===== config.mk =====
export PLATFORM = ihp-sg13g2
export DESIGN_NAME = grf_wb_queue
export DESIGN_NICKNAME = d
export VERILOG_FILES = /design/src/rtl/grf_wb_queue.sv
export SDC_FILE = /design/constraint.sdc
export NUM_CORES = 1
export LEC_CHECK = 0
export BUFFER_PORTS_ARGS = -buffer_cell sg13g2_buf_2
export CELL_PAD_IN_SITES_DETAIL_PLACEMENT = 2
export CELL_PAD_IN_SITES_GLOBAL_PLACEMENT = 2
export CORE_AREA = 20 20 314 317
export CTS_CLUSTER_SIZE = 8
export DETAILED_ROUTE_END_ITERATION = 16
export DIE_AREA = 0 0 334 337
export PLACE_DENSITY = 0.77
export SLEW_MARGIN = 20
export SYNTH_ARGS = -nofsm -noshare
export SYNTH_HDL_FRONTEND = slang
export SYNTH_SLANG_ARGS = --single-unit

===== constraint.sdc =====
create_clock -name clk -period 1.3 [get_ports clk]
set_input_delay 0 -clock clk [delete_from_list [all_inputs] [get_ports clk]]
set_output_delay 0 -clock clk [all_outputs]
set_load 0.05 [all_outputs]

===== src/rtl/grf_wb_queue.sv =====
// Write-back queue in front of the register file's single write port.
// Drains in order, one entry per cycle, and forwards the youngest pending value per lookup port.
module grf_wb_queue #(
   parameter int DEPTH = 4,
   parameter int CW    = $clog2(DEPTH) + 1
) (
   input  logic          clk,
   input  logic          reset,
   input  logic          in_valid,
   output logic          in_ready,
   input  logic [4:0]    in_addr,
   input  logic [31:0]   in_data,
   input  logic [31:0]   in_pc,
   input  logic          wb_stall,
   output logic          RegWrite,
   output logic [4:0]    WA,
   output logic [31:0]   WD,
   output logic [31:0]   PC,
   input  logic [4:0]    lk_addr1,
   input  logic [4:0]    lk_addr2,
   output logic          lk_hit1,
   output logic          lk_hit2,
   output logic [31:0]   lk_data1,
   output logic [31:0]   lk_data2,
   output logic [CW-1:0] count,
   output logic          empty
);

   localparam int AW = (DEPTH > 1) ? $clog2(DEPTH) : 1;

   logic [4:0]    mem_addr [DEPTH];
   logic [31:0]   mem_data [DEPTH];
   logic [31:0]   mem_pc   [DEPTH];
   logic [AW-1:0] head;
   logic [AW-1:0] tail;
   logic [CW-1:0] count_q;
   logic          do_enq;

   // Handshake: a write-back transfers at a posedge where in_valid && in_ready.
   // in_ready depends only on reset and the registered count, so a full queue
   // never accepts, even when the head drains in that same cycle.
   assign count    = count_q;
   assign empty    = (count_q == '0);
   assign in_ready = !reset && (count_q != CW'(DEPTH));
   assign RegWrite = !reset && !empty && !wb_stall;
   // Writes to $0 complete the handshake but are never stored.
   assign do_enq   = in_valid && in_ready && (in_addr != 5'd0);

   always_ff @(posedge clk) begin
      if (reset) begin
         head    <= '0;
         tail    <= '0;
         count_q <= '0;
      end else begin
         if (do_enq)   tail <= tail + AW'(1);
         if (RegWrite) head <= head + AW'(1);
         case ({do_enq, RegWrite})
            2'b10:   count_q <= count_q + CW'(1);
            2'b01:   count_q <= count_q - CW'(1);
            default: count_q <= count_q;
         endcase
      end
   end

   always_ff @(posedge clk) begin
      if (do_enq) begin
         mem_addr[tail] <= in_addr;
         mem_data[tail] <= in_data;
         mem_pc[tail]   <= in_pc;
      end
   end

   assign WA = RegWrite ? mem_addr[head] : 5'd0;
   assign WD = RegWrite ? mem_data[head] : 32'd0;
   assign PC = RegWrite ? mem_pc[head]   : 32'd0;

   // Scan oldest to youngest so the last match (closest to tail) wins.
   always_comb begin
      logic [AW-1:0] idx;
      lk_hit1  = 1'b0;
      lk_hit2  = 1'b0;
      lk_data1 = 32'd0;
      lk_data2 = 32'd0;
      idx      = '0;
      for (int i = 0; i < DEPTH; i++) begin
         idx = head + AW'(i);
         if (!reset && (CW'(i) < count_q)) begin
            if ((lk_addr1 != 5'd0) && (mem_addr[idx] == lk_addr1)) begin
               lk_hit1  = 1'b1;
               lk_data1 = mem_data[idx];
            end
            if ((lk_addr2 != 5'd0) && (mem_addr[idx] == lk_addr2)) begin
               lk_hit2  = 1'b1;
               lk_data2 = mem_data[idx];
            end
         end
      end
   end

endmodule


==> results.rst, run 1 <==
.. list-table::
   :header-rows: 1

   * - Metric
     - Value
   * - CTS clock-pin slew for the worst setup and hold paths
     - 0.03 ns
   * - RSZ-0062 raised after global routing
     - yes
   * - Total track usage
     - 0.104
   * - Slack of the worst reg-to-reg path
     - -0.21 ns
   * - Final TNS setup
     - -101.35 ns
   * - Initial core utilization
     - 0.389
   * - Most numerous cell in the Yosys netlist
     - mux2_1
   * - Achievable clock frequency
     - 431 MHz
   * - Placeable Area
     - 85500 µm²
   * - Final-report setup violation count
     - 416
   * - Via count of the first global-routing pass
     - 16600
   * - Outcome
     - finished with violations
   * - Total number of placement rows
     - 77
   * - Global placer's final weighted congestion
     - 0.526
   * - Worst Path Class, Setup
     - flop to primary output
   * - Combined area of the multi-input logic cells
     - 17100 µm²
   * - Die area
     - 113000 µm²
   * - Slowest cell on the critical path
     - mux4_1
   * - Netlist area before placement
     - 33300 µm²
   * - Number of distinct library cell variants in the gate-level netlist after synthesis
     - 34
   * - Failing checks
     - negative setup slack
   * - Max-fanout violation count
     - 0
   * - Post-synth top area share
     - 0.419
   * - Ports placed on the boundary
     - 224
   * - Total of flip-flops plus latches after synthesis
     - 285
   * - Worst EP required
     - 1.30 ns
   * - TritonCTS buffer count
     - 45
   * - Area occupied by registers
     - 14000 µm²
   * - Root buffer cell
     - buf_16
   * - NumNets Final
     - 2563
   * - Dominant cell type by area after synthesis
     - dfrbpq_1
   * - Largest cells by area after synthesis
     - dfrbpq_1 42%, mux2_1 23%, mux4_1 13%
   * - Area delta synth->final
     - 41.3%
   * - Placed wire-length estimate after detailed placement
     - 69000 µm
   * - Overflow after GRT
     - 0
   * - Sequential cell area fraction in the yosys report
     - 0.419
   * - Total iterations of the first detailed-routing run
     - 5
   * - Worst hold path type
     - input port to flop
   * - Maximum number of pins on one net before global-route repair
     - 9
   * - Top FF cell, synth
     - dfrbpq_1
   * - Buffer levels on the longest clock path
     - 3
   * - Kind of end point of the critical path
     - primary output
   * - Mean cell area of the mapped netlist
     - 21.4 µm²
   * - Share of post-route cells with drive strength above 1
     - 0.248
   * - Maximum clock skew at final layout
     - 0.00947 ns
   * - Well-Tap Cells
     - 0
   * - Sequence of cells on the critical path
     - buf_2, mux4_1, xnor2_1, nand4_1, or4_1, nor2_2, buf_8, buf_8, a221oi_1, o21ai_1, buf_4
   * - CTS tree
     - built
   * - Placed cell count
     - 2307
   * - Post-route core utilization
     - 0.550
   * - Worst endpoint data arrival time
     - 2.32 ns
   * - Wire length of the first global-routing pass
     - 135000 µm
   * - Routed len/inst
     - 39.6 µm
   * - Total count of hold-check failures in the final report
     - 0
   * - Crit path top cell by count
     - buf_8
   * - Fill cell total of the finished layout
     - 4751
   * - Pwr per Cell Area
     - 661 nW/µm²
   * - DR iter-0 viols
     - 672
   * - Delay of the slowest cell on the worst path
     - 0.29 ns
   * - Total number of yosys warnings
     - 1
   * - Area of placed instances
     - 40100 µm²
   * - Max-slew violations
     - 0
   * - Clock latency on the worst-skew pair
     - 0.28 ns
   * - Remaining routing DRC violations
     - 0
   * - Clock Sinks
     - 285
   * - Portion of the clock cycle consumed by the worst path in the final layout
     - 1.78
   * - Number of buffers added on ports
     - 223
   * - Post-Syn Instances
     - 1555
   * - Synth top cells by count
     - 415 x mux2_1, 285 x dfrbpq_1, 114 x mux4_1, 104 x and2_1, 100 x o21ai_1
   * - Category of the worst setup path launch point
     - flop
   * - Total vias in the final route
     - 15400
   * - Final Non-Filler Cells
     - 2483
   * - ANT cells
     - 0
   * - Worst setup slack after layout
     - -1.02 ns
   * - Min Tclk post-route
     - 2.32 ns
   * - H-tree levels
     - 3
   * - Horizontal die dimension
     - 334 µm
   * - Height of the chip
     - 337 µm
   * - Max-cap violation count
     - 0
   * - Antenna violations before repair
     - 0
   * - Post-detailed-routing wire length
     - 98300 µm
   * - Setup slack after placement
     - -0.789 ns
   * - Worst rel slew slack
     - 0.880
   * - Worst-Margin Slew
     - 0.300 ns
   * - Antenna Violating Nets Remaining
     - 0
   * - Worst supply voltage drop on vdd
     - 16.3 mV
   * - Final instance area
     - 47000 µm²
   * - Maximum fanout along the worst path
     - 7
   * - Standby leakage power
     - 2840 nW
   * - Vias per cell
     - 6.21
where the power goes:
part	total (mW)	switching, mW	internal [mW]
registers	15.3	1.05	14.3
clock network	8.37	2.83	5.54
logic	7.37	3.13	4.24
total	31.1	7.01	24.1
flip-flops by register name, summed over array words and instances, names as in the netlist, named ones only:
| signal | count |
|---|---|
| mem_pc | 128 |
| head | 2 |
| mem_data | 128 |
| mem_addr | 20 |
| count | 3 |
| tail | 2 |
worst max-delay path: cells and delay by family (launching register included):
kind | cells | cell delay, ns
simple gates | 3 | 0.54
xor+xnor | 1 | 0.13
buf+inv | 4 | 0.51
compound gates | 2 | 0.30
mux | 1 | 0.29
flops | 1 | 0.26
cells by family (layout without fill, tap and decap cells):
group / Yosys count / after routing / synth area share
AO/OA/AOI/OAI: 244 / 244 / 0.0755
XOR/XNOR: 43 / 43 / 0.0187
buffers and inverters: 250 / 894 / 0.0742
flip-flops: 285 / 285 / 0.419
multiplexers: 529 / 529 / 0.357
other: 1 / 285 / 0.000218
AND/OR/NAND/NOR: 203 / 203 / 0.0553
layout make-up:
| type | instances | area share |
|---|---|---|
| repair buffers | 768 | 0.239 |
| clock buffers | 50 | 0.0478 |
| multi-input cells | 1019 | 0.364 |
| flip-flops and latches | 285 | 0.297 |
| tie cells | 285 | 0.0440 |
| inverters | 76 | 0.00895 |
cells in the final DEF (no fill, tap or decap), drive strengths merged, types with 7 or more instances in the layout:
cell         count
mux2           415
a21oi           75
o21ai          100
nor4             7
mux4           114
dfrbpq         285
nor2            17
dlygate4sd3     67
a221oi          32
a21o            33
buf            751
xnor2           38
nand2           40
inv             76
tiehi          285
nor3             7
and2           104
worst paths after layout:
check                                            start                      to  cells after the start
worst max-delay path                              flop            lk_data1[24]                     11
worst max register to register   count[1]$_SDFFE_PP0P_  mem_pc[0][5]$_DFFE_PP_                     10
worst min-delay path                             reset    tail[1]$_SDFFE_PP0P_                      3
worst min register to register  mem_pc[1][8]$_DFFE_PP_  mem_pc[1][8]$_DFFE_PP_                      1
stage by stage:
step           total power [mW]  hold slack [ns]
2_1_floorplan              19.8            0.129
3_3_place_gp               21.3            0.218
3_5_place_dp               21.6            0.224
4_1_cts                    30.5          0.00743
5_1_grt                    32.1           0.0252
6_report                   31.1           0.0495
repair_timing:
action / 4_1_cts / 5_1_grt
resized for setup: 240 / 172
hold endpoints to repair: 261 / 0
setup buffers: 27 / 45
setup endpoints to repair: 410 / 417
pin swaps: 35 / 40
hold buffers: 67 / 0
metal layers:
metal	up-vias	share of wire	wire, µm	track usage
Metal4	0	0.025	2450	0.00308
Metal3	294	0.39	38000	0.149
Metal1	7579	-	-	-
Metal2	7553	0.59	57800	0.278
Metal5	-	0	0	0
Note: power is estimated with default switching activity, not from simulation.
==> run 2: changes to the inputs <==
--- a/config.mk
+++ b/config.mk
@@ -17,3 +17,4 @@
 export SYNTH_ARGS = -nofsm -noshare
 export SYNTH_HDL_FRONTEND = slang
 export SYNTH_SLANG_ARGS = --single-unit
+export TNS_END_PERCENT = 10
==> results.rst, run 2 (synthesized netlist as in run 1, its figures left out) <==
.. list-table::
   :header-rows: 1

   * - Metric
     - Value
   * - Max-cap violation count
     - 0
   * - Clock Sinks
     - 285
   * - Die area
     - 113000 µm²
   * - Total iterations of the first detailed-routing run
     - 4
   * - Slack of the worst reg-to-reg path
     - -0.09 ns
   * - Maximum number of pins on one net before global-route repair
     - 9
   * - Worst setup slack after layout
     - -0.901 ns
   * - Clock latency on the worst-skew pair
     - 0.28 ns
   * - Crit path capture
     - lk_data1[29]
   * - Height of the chip
     - 337 µm
   * - Kind of end point of the critical path
     - primary output
   * - Max-fanout violation count
     - 0
   * - Sequence of cells on the critical path
     - mux4_1, xnor2_1, nand4_1, or4_1, nor2_2, buf_1, a221oi_1, o21ai_1, buf_4
   * - Slowest cell on the critical path
     - mux4_1
   * - Portion of the clock cycle consumed by the worst path in the final layout
     - 1.69
   * - Worst Path Class, Setup
     - flop to primary output
   * - Failing checks
     - negative setup slack
   * - Worst EP required
     - 1.30 ns
   * - Horizontal die dimension
     - 334 µm
   * - Min Tclk post-route
     - 2.20 ns
   * - Category of the worst setup path launch point
     - flop
   * - TritonCTS buffer count
     - 45
   * - Setup slack after placement
     - -0.658 ns
   * - Top flop regs
     - mem_data x128, mem_pc x128, mem_addr x20
   * - Worst hold path type
     - input port to flop
   * - Well-Tap Cells
     - 0
   * - Total track usage
     - 0.102
   * - Endpoint of the worst-slack reg-to-reg timing path
     - mem_pc[2][26]$_DFFE_PP_
   * - Most frequent standard cell in the layout excluding fill and tap cells
     - mux2_1
   * - Routed len/inst
     - 38.1 µm
   * - Maximum fanout along the worst path
     - 7
   * - WP buf/inv
     - 2
   * - Placed wire-length estimate after detailed placement
     - 68400 µm
   * - Worst supply voltage drop on vdd
     - 11.7 mV
   * - Area delta synth->final
     - 35.5%
   * - Standby leakage power
     - 2910 nW
   * - Pwr per Cell Area
     - 673 nW/µm²
   * - Total number of placement rows
     - 77
   * - Ports placed on the boundary
     - 224
   * - Stages on the worst setup path
     - 9
   * - Initial core utilization
     - 0.389
   * - Remaining routing DRC violations
     - 0
   * - Combined area of the multi-input logic cells
     - 17000 µm²
   * - Wire length of the first global-routing pass
     - 133000 µm
   * - DR iter-0 viols
     - 777
   * - Antenna violations before repair
     - 0
   * - Final-report setup violation count
     - 300
   * - Fill cell total of the finished layout
     - 4851
   * - Worst endpoint data arrival time
     - 2.20 ns
   * - Worst Reg2Reg Path Length in Cells
     - 10
   * - Global placer's final weighted congestion
     - 0.528
   * - Vias per cell
     - 6.20
   * - CTS tree
     - built
   * - Top library cells by usage in the layout, fill and taps aside
     - 415 x mux2_1, 285 x tiehi, 279 x dfrbpq_1
   * - Overflow after GRT
     - 0
   * - Total vias in the final route
     - 14900
   * - Maximum clock skew at final layout
     - 0.00820 ns
   * - Worst rel slew slack
     - 0.854
   * - NumNets Final
     - 2482
   * - Worst-Margin Slew
     - 0.366 ns
   * - Max-slew violations
     - 0
   * - RSZ-0062 raised after global routing
     - yes
   * - Delay of the slowest cell on the worst path
     - 0.33 ns
   * - Root buffer cell
     - buf_16
   * - Crit-path leading delay family
     - simple AND/OR/NAND/NOR gates
   * - ANT cells
     - 0
   * - Achievable clock frequency
     - 454 MHz
   * - Antenna Violating Nets Remaining
     - 0
   * - Via count of the first global-routing pass
     - 16400
   * - FF-to-FF Start
     - count[0]$_SDFFE_PP0P_
   * - H-tree levels
     - 3
   * - Share of post-route cells with drive strength above 1
     - 0.217
   * - Number of buffers added on ports
     - 223
   * - Placeable Area
     - 85500 µm²
   * - Area occupied by registers
     - 14000 µm²
   * - Buffer levels on the longest clock path
     - 3
   * - Post-detailed-routing wire length
     - 91700 µm
   * - Post-route core utilization
     - 0.528
   * - CTS clock-pin slew for the worst setup and hold paths
     - 0.03 ns
   * - Total count of hold-check failures in the final report
     - 0
   * - Outcome
     - finished with violations
[run 2: what timing repair did]
item / 4_1_cts / 5_1_grt
gates resized for setup: 185 / 81
pin swaps: 21 / 35
hold buffers: 70 / 0
endpoints found under the hold margin: 267 / 0
setup endpoints to repair: 407 / 408
setup buffers: 13 / 11
[run 2: worst min-delay path by stage]
stage	startpoint	endpoint	cells after the start
2_1_floorplan	in_pc[21]	mem_pc[0][21]$_DFFE_PP_	1
3_3_place_gp	in_pc[10]	mem_pc[2][10]$_DFFE_PP_	2
3_5_place_dp	in_pc[10]	mem_pc[2][10]$_DFFE_PP_	2
4_1_cts	in_addr[0]	mem_addr[3][0]$_DFFE_PP_	3
5_1_grt	in_addr[0]	mem_addr[3][0]$_DFFE_PP_	3
6_report	in_addr[0]	mem_addr[3][0]$_DFFE_PP_	3
[run 2: area by class of cell]
cell class                      count  area share
Multi-Input combinational cell   1019       0.376
Sequential cell                   285       0.310
Timing Repair Buffer              687       0.209
Clock buffer                       49      0.0493
Tie cell                          285      0.0458
Inverter                           76     0.00933
Clock inverter                      2    0.000281
[run 2: worst min-delay path: stages]
cell	delay, ns
buf_2	0.06
buf_1	0.11
mux2_1	0.13
[run 2: layer usage]
layer / wire [µm] / vias to the layer above / share of wire / global-route usage
Metal1: - / 7414 / - / -
Metal5: 0 / - / 0 / 0
Metal4: 1930 / 0 / 0.021 / 0.00133
Metal2: 53200 / 7230 / 0.58 / 0.275
Metal3: 36600 / 260 / 0.40 / 0.147
[run 2: where the power goes]
| group | total, mW | switching [mW] | internal [mW] |
|---|---|---|---|
| combinational | 6.76 | 2.90 | 3.86 |
| clock | 8.31 | 2.82 | 5.49 |
| sequential | 15.3 | 1.01 | 14.3 |
| total | 30.4 | 6.73 | 23.6 |
[run 2: metrics by stage]
stage               TNS, ns  hold WS [ns]  total power, mW  cells  cell area, µm²
global route        -131.66        0.0341             31.4   2403           45100
finish               -80.28        0.0647             30.4   2403           45100
global placement     -80.01         0.218             21.2   2261           39600
detailed placement   -89.85         0.222             21.5   2261           39600
floorplan            -65.74         0.129             19.6   1839           35600
CTS                  -93.02        0.0166             30.2   2395           44300
==> run 3: changes to the inputs <==
--- a/config.mk
+++ b/config.mk
@@ -8,11 +8,11 @@
 export BUFFER_PORTS_ARGS = -buffer_cell sg13g2_buf_2
 export CELL_PAD_IN_SITES_DETAIL_PLACEMENT = 2
 export CELL_PAD_IN_SITES_GLOBAL_PLACEMENT = 2
-export CORE_AREA = 20 20 314 317
+export CORE_AREA = 20 20 300 303
 export CTS_CLUSTER_SIZE = 8
 export DETAILED_ROUTE_END_ITERATION = 16
-export DIE_AREA = 0 0 334 337
-export PLACE_DENSITY = 0.77
+export DIE_AREA = 0 0 320 323
+export PLACE_DENSITY = 0.81
 export SLEW_MARGIN = 20
 export SYNTH_ARGS = -nofsm -noshare
 export SYNTH_HDL_FRONTEND = slang
==> constraint.sdc (replaced) <==
create_clock -name clk -period 2.4 [get_ports clk]
set_input_delay 0 -clock clk [delete_from_list [all_inputs] [get_ports clk]]
set_output_delay 0 -clock clk [all_outputs]
set_load 0.05 [all_outputs]
==> results.rst, run 3 (synthesized netlist as in run 1, its figures left out) <==
.. list-table::
   :header-rows: 1

   * - Metric
     - Value
   * - Outcome
     - complete, no violations
   * - CTS tree
     - built
   * - Area of placed instances
     - 37000 µm²
   * - Category of the worst setup path launch point
     - flop
   * - Via count of the first global-routing pass
     - 15500
   * - Clock latency on the worst-skew pair
     - 0.27 ns
   * - Post-route core utilization
     - 0.520
   * - Cell-internal power
     - 12.5 mW
   * - Total iterations of the first detailed-routing run
     - 5
   * - Portion of the clock cycle consumed by the worst path in the final layout
     - 0.943
   * - Portion of total power attributed to sequential cells
     - 0.521
   * - Antenna Violating Nets Remaining
     - 0
   * - Well-Tap Cells
     - 0
   * - Global placer's final weighted congestion
     - 0.521
   * - Fill cell total of the finished layout
     - 4600
   * - Total track usage
     - 0.102
   * - FF-to-FF Start
     - count[0]$_SDFFE_PP0P_
   * - Worst rel slew slack
     - 0.811
   * - Maximum clock skew at final layout
     - 0.0130 ns
   * - Post-detailed-routing wire length
     - 82300 µm
   * - Worst-Margin Slew
     - 0.473 ns
   * - Root buffer cell
     - buf_16
   * - Routed len/inst
     - 37.1 µm
   * - Worst Reg2Reg Path Length in Cells
     - 8
   * - Horizontal die dimension
     - 320 µm
   * - Switching share of total power
     - 0.216
   * - Number of cells on the worst hold path
     - 4
   * - Final-report setup violation count
     - 0
   * - Buffer levels on the longest clock path
     - 3
   * - Net Switching
     - 3.44 mW
   * - ANT cells
     - 0
   * - Proportion of power drawn by the clock network
     - 0.283
   * - Slack of the worst reg-to-reg path
     - 0.62 ns
   * - Final instance area
     - 40700 µm²
   * - Placed wire-length estimate after detailed placement
     - 64400 µm
   * - Worst hold path type
     - input port to flop
   * - Max-slew violations
     - 0
   * - Maximum fanout along the worst path
     - 8
   * - Height of the chip
     - 323 µm
   * - Wire length of the first global-routing pass
     - 123000 µm
   * - Hold Path End
     - count[2]$_SDFFE_PP0P_
   * - Max-fanout violation count
     - 0
   * - Worst supply voltage drop on vdd
     - 10.8 mV
   * - Worst Path Class, Setup
     - flop to primary output
   * - TritonCTS buffer count
     - 45
   * - Pwr per Cell Area
     - 393 nW/µm²
   * - Kind of end point of the critical path
     - primary output
   * - Placeable Area
     - 78300 µm²
   * - Share of post-route cells with drive strength above 1
     - 0.164
   * - RSZ-0062 raised after global routing
     - yes
   * - NumNets Final
     - 2296
   * - Remaining routing DRC violations
     - 0
   * - Max-cap violation count
     - 0
   * - Worst EP required
     - 2.40 ns
   * - Overflow after GRT
     - 0
   * - Total vias in the final route
     - 13900
   * - Top library cells by usage in the layout, fill and taps aside
     - 415 x mux2_1, 285 x tiehi, 283 x dfrbpq_1
   * - Top flop regs
     - mem_data x128, mem_pc x128, mem_addr x20
   * - Standby leakage power
     - 2600 nW
   * - Die area
     - 103000 µm²
   * - Worst endpoint data arrival time
     - 2.26 ns
   * - H-tree levels
     - 3
   * - CTS clock-pin slew for the worst setup and hold paths
     - 0.03 ns
   * - Achievable clock frequency
     - 442 MHz
   * - Antenna violations before repair
     - 1
   * - Vias per cell
     - 6.28
   * - Maximum number of pins on one net before global-route repair
     - 9
   * - DR iter-0 viols
     - 695
   * - Logic gate share of total power
     - 0.196
   * - Initial core utilization
     - 0.425
   * - Total count of hold-check failures in the final report
     - 0
   * - Endpoint of the worst-slack reg-to-reg timing path
     - mem_data[2][24]$_DFFE_PP_
   * - Ports placed on the boundary
     - 224
   * - Clock Sinks
     - 285
   * - Most frequent standard cell in the layout excluding fill and tap cells
     - mux2_1
   * - Worst hold slack
     - 0.0444 ns
   * - Min Tclk post-route
     - 2.26 ns
   * - Number of buffers added on ports
     - 223
   * - Hold Path Origin
     - in_valid
   * - Area delta synth->final
     - 22.2%
   * - Total number of placement rows
     - 74
-- run 3: cell count changes in the layout (fill, tap and decap cells not counted), moves of 4 or more --
cell	change
a21o_1	+6
dfrbpq_1	+4
buf_1	-60
a21o_2	-6
buf_8	-88
buf_2	+61
a21oi_1	+11
buf_4	-68
buf_16	-30
dfrbpq_2	-4
a21oi_2	-11
-- run 3: power by group through the flow --
stage / clock, mW / sequential (mW) / combinational [mW]
4_1_cts: 4.55 / 8.32 / 3.12
2_1_floorplan: 0 / 8.08 / 2.55
3_5_place_dp: 0 / 8.36 / 3.02
3_3_place_gp: 0 / 8.29 / 2.91
5_1_grt: 4.72 / 8.41 / 3.38
6_report: 4.52 / 8.32 / 3.13
-- run 3: metal layers --
metal   share of wire  vias up  wire, µm  track usage
Metal5              0        -         0            0
Metal4          0.028        0      2290      0.00421
Metal3           0.41      256     33600        0.151
Metal2           0.56     6628     46400        0.268
Metal1              -     7037         -            -
-- run 3: stage by stage --
step / std cells / worst slack (ns) / TNS (ns) / power, mW
CTS: 2205 / 0.00597 / 0 / 16.0
finish: 2216 / 0.137 / 0 / 16.0
global placement: 2085 / 0.268 / 0 / 11.2
global route: 2216 / -0.0171 / -0.0317 / 16.5
floorplan: 1839 / 0.551 / 0 / 10.6
detailed placement: 2085 / 0.240 / 0 / 11.4
-- run 3: worst max-delay path by stage --
stage,start,end,slack (ns),depth (start not counted)
floorplan,count[0]$_SDFFE_PP0P_,mem_pc[0][21]$_DFFE_PP_,0.55,10
global placement,head[0]$_SDFFE_PP0P_,lk_data2[6],0.27,12
detailed placement,flop,lk_data1[0],0.24,7
CTS,head[0]$_SDFFE_PP0P_,lk_data2[7],0.006,12
global route,head[1]$_SDFFE_PP0P_,lk_data1[9],-0.02,11
finish,head[0]$_SDFFE_PP0P_,lk_data1[9],0.14,12
-- run 3: what timing repair did --
item,in CTS,in global routing
setup buffers,0,11
setup endpoints to repair,54,58
pin swaps,0,10
gates resized for setup,7,35
gates cloned,0,0
hold endpoints to repair,277,0
hold buffers,70,0
-- run 3: area by class of cell --
cell class / count / area (µm²) / area share
flip-flops and latches: 285 / 14000 / 0.343
tie cells: 285 / 2070 / 0.0508
multi-input cells: 1019 / 16900 / 0.415
clock buffers: 50 / 2250 / 0.0552
repair buffers: 501 / 5110 / 0.126
inverters: 76 / 415 / 0.0102
-- run 3: critical path: stages, from the launching register on --
cell and delay (ns):
dfrbpq_2 0.25, buf_8 0.13, buf_8 0.10, mux2_1 0.21, a22oi_1 0.12, nand3_1 0.11
a22oi_1 0.15, nand2_1 0.12, buf_1 0.19, buf_1 0.21, o21ai_1 0.16, o21ai_1 0.09
buf_2 0.15
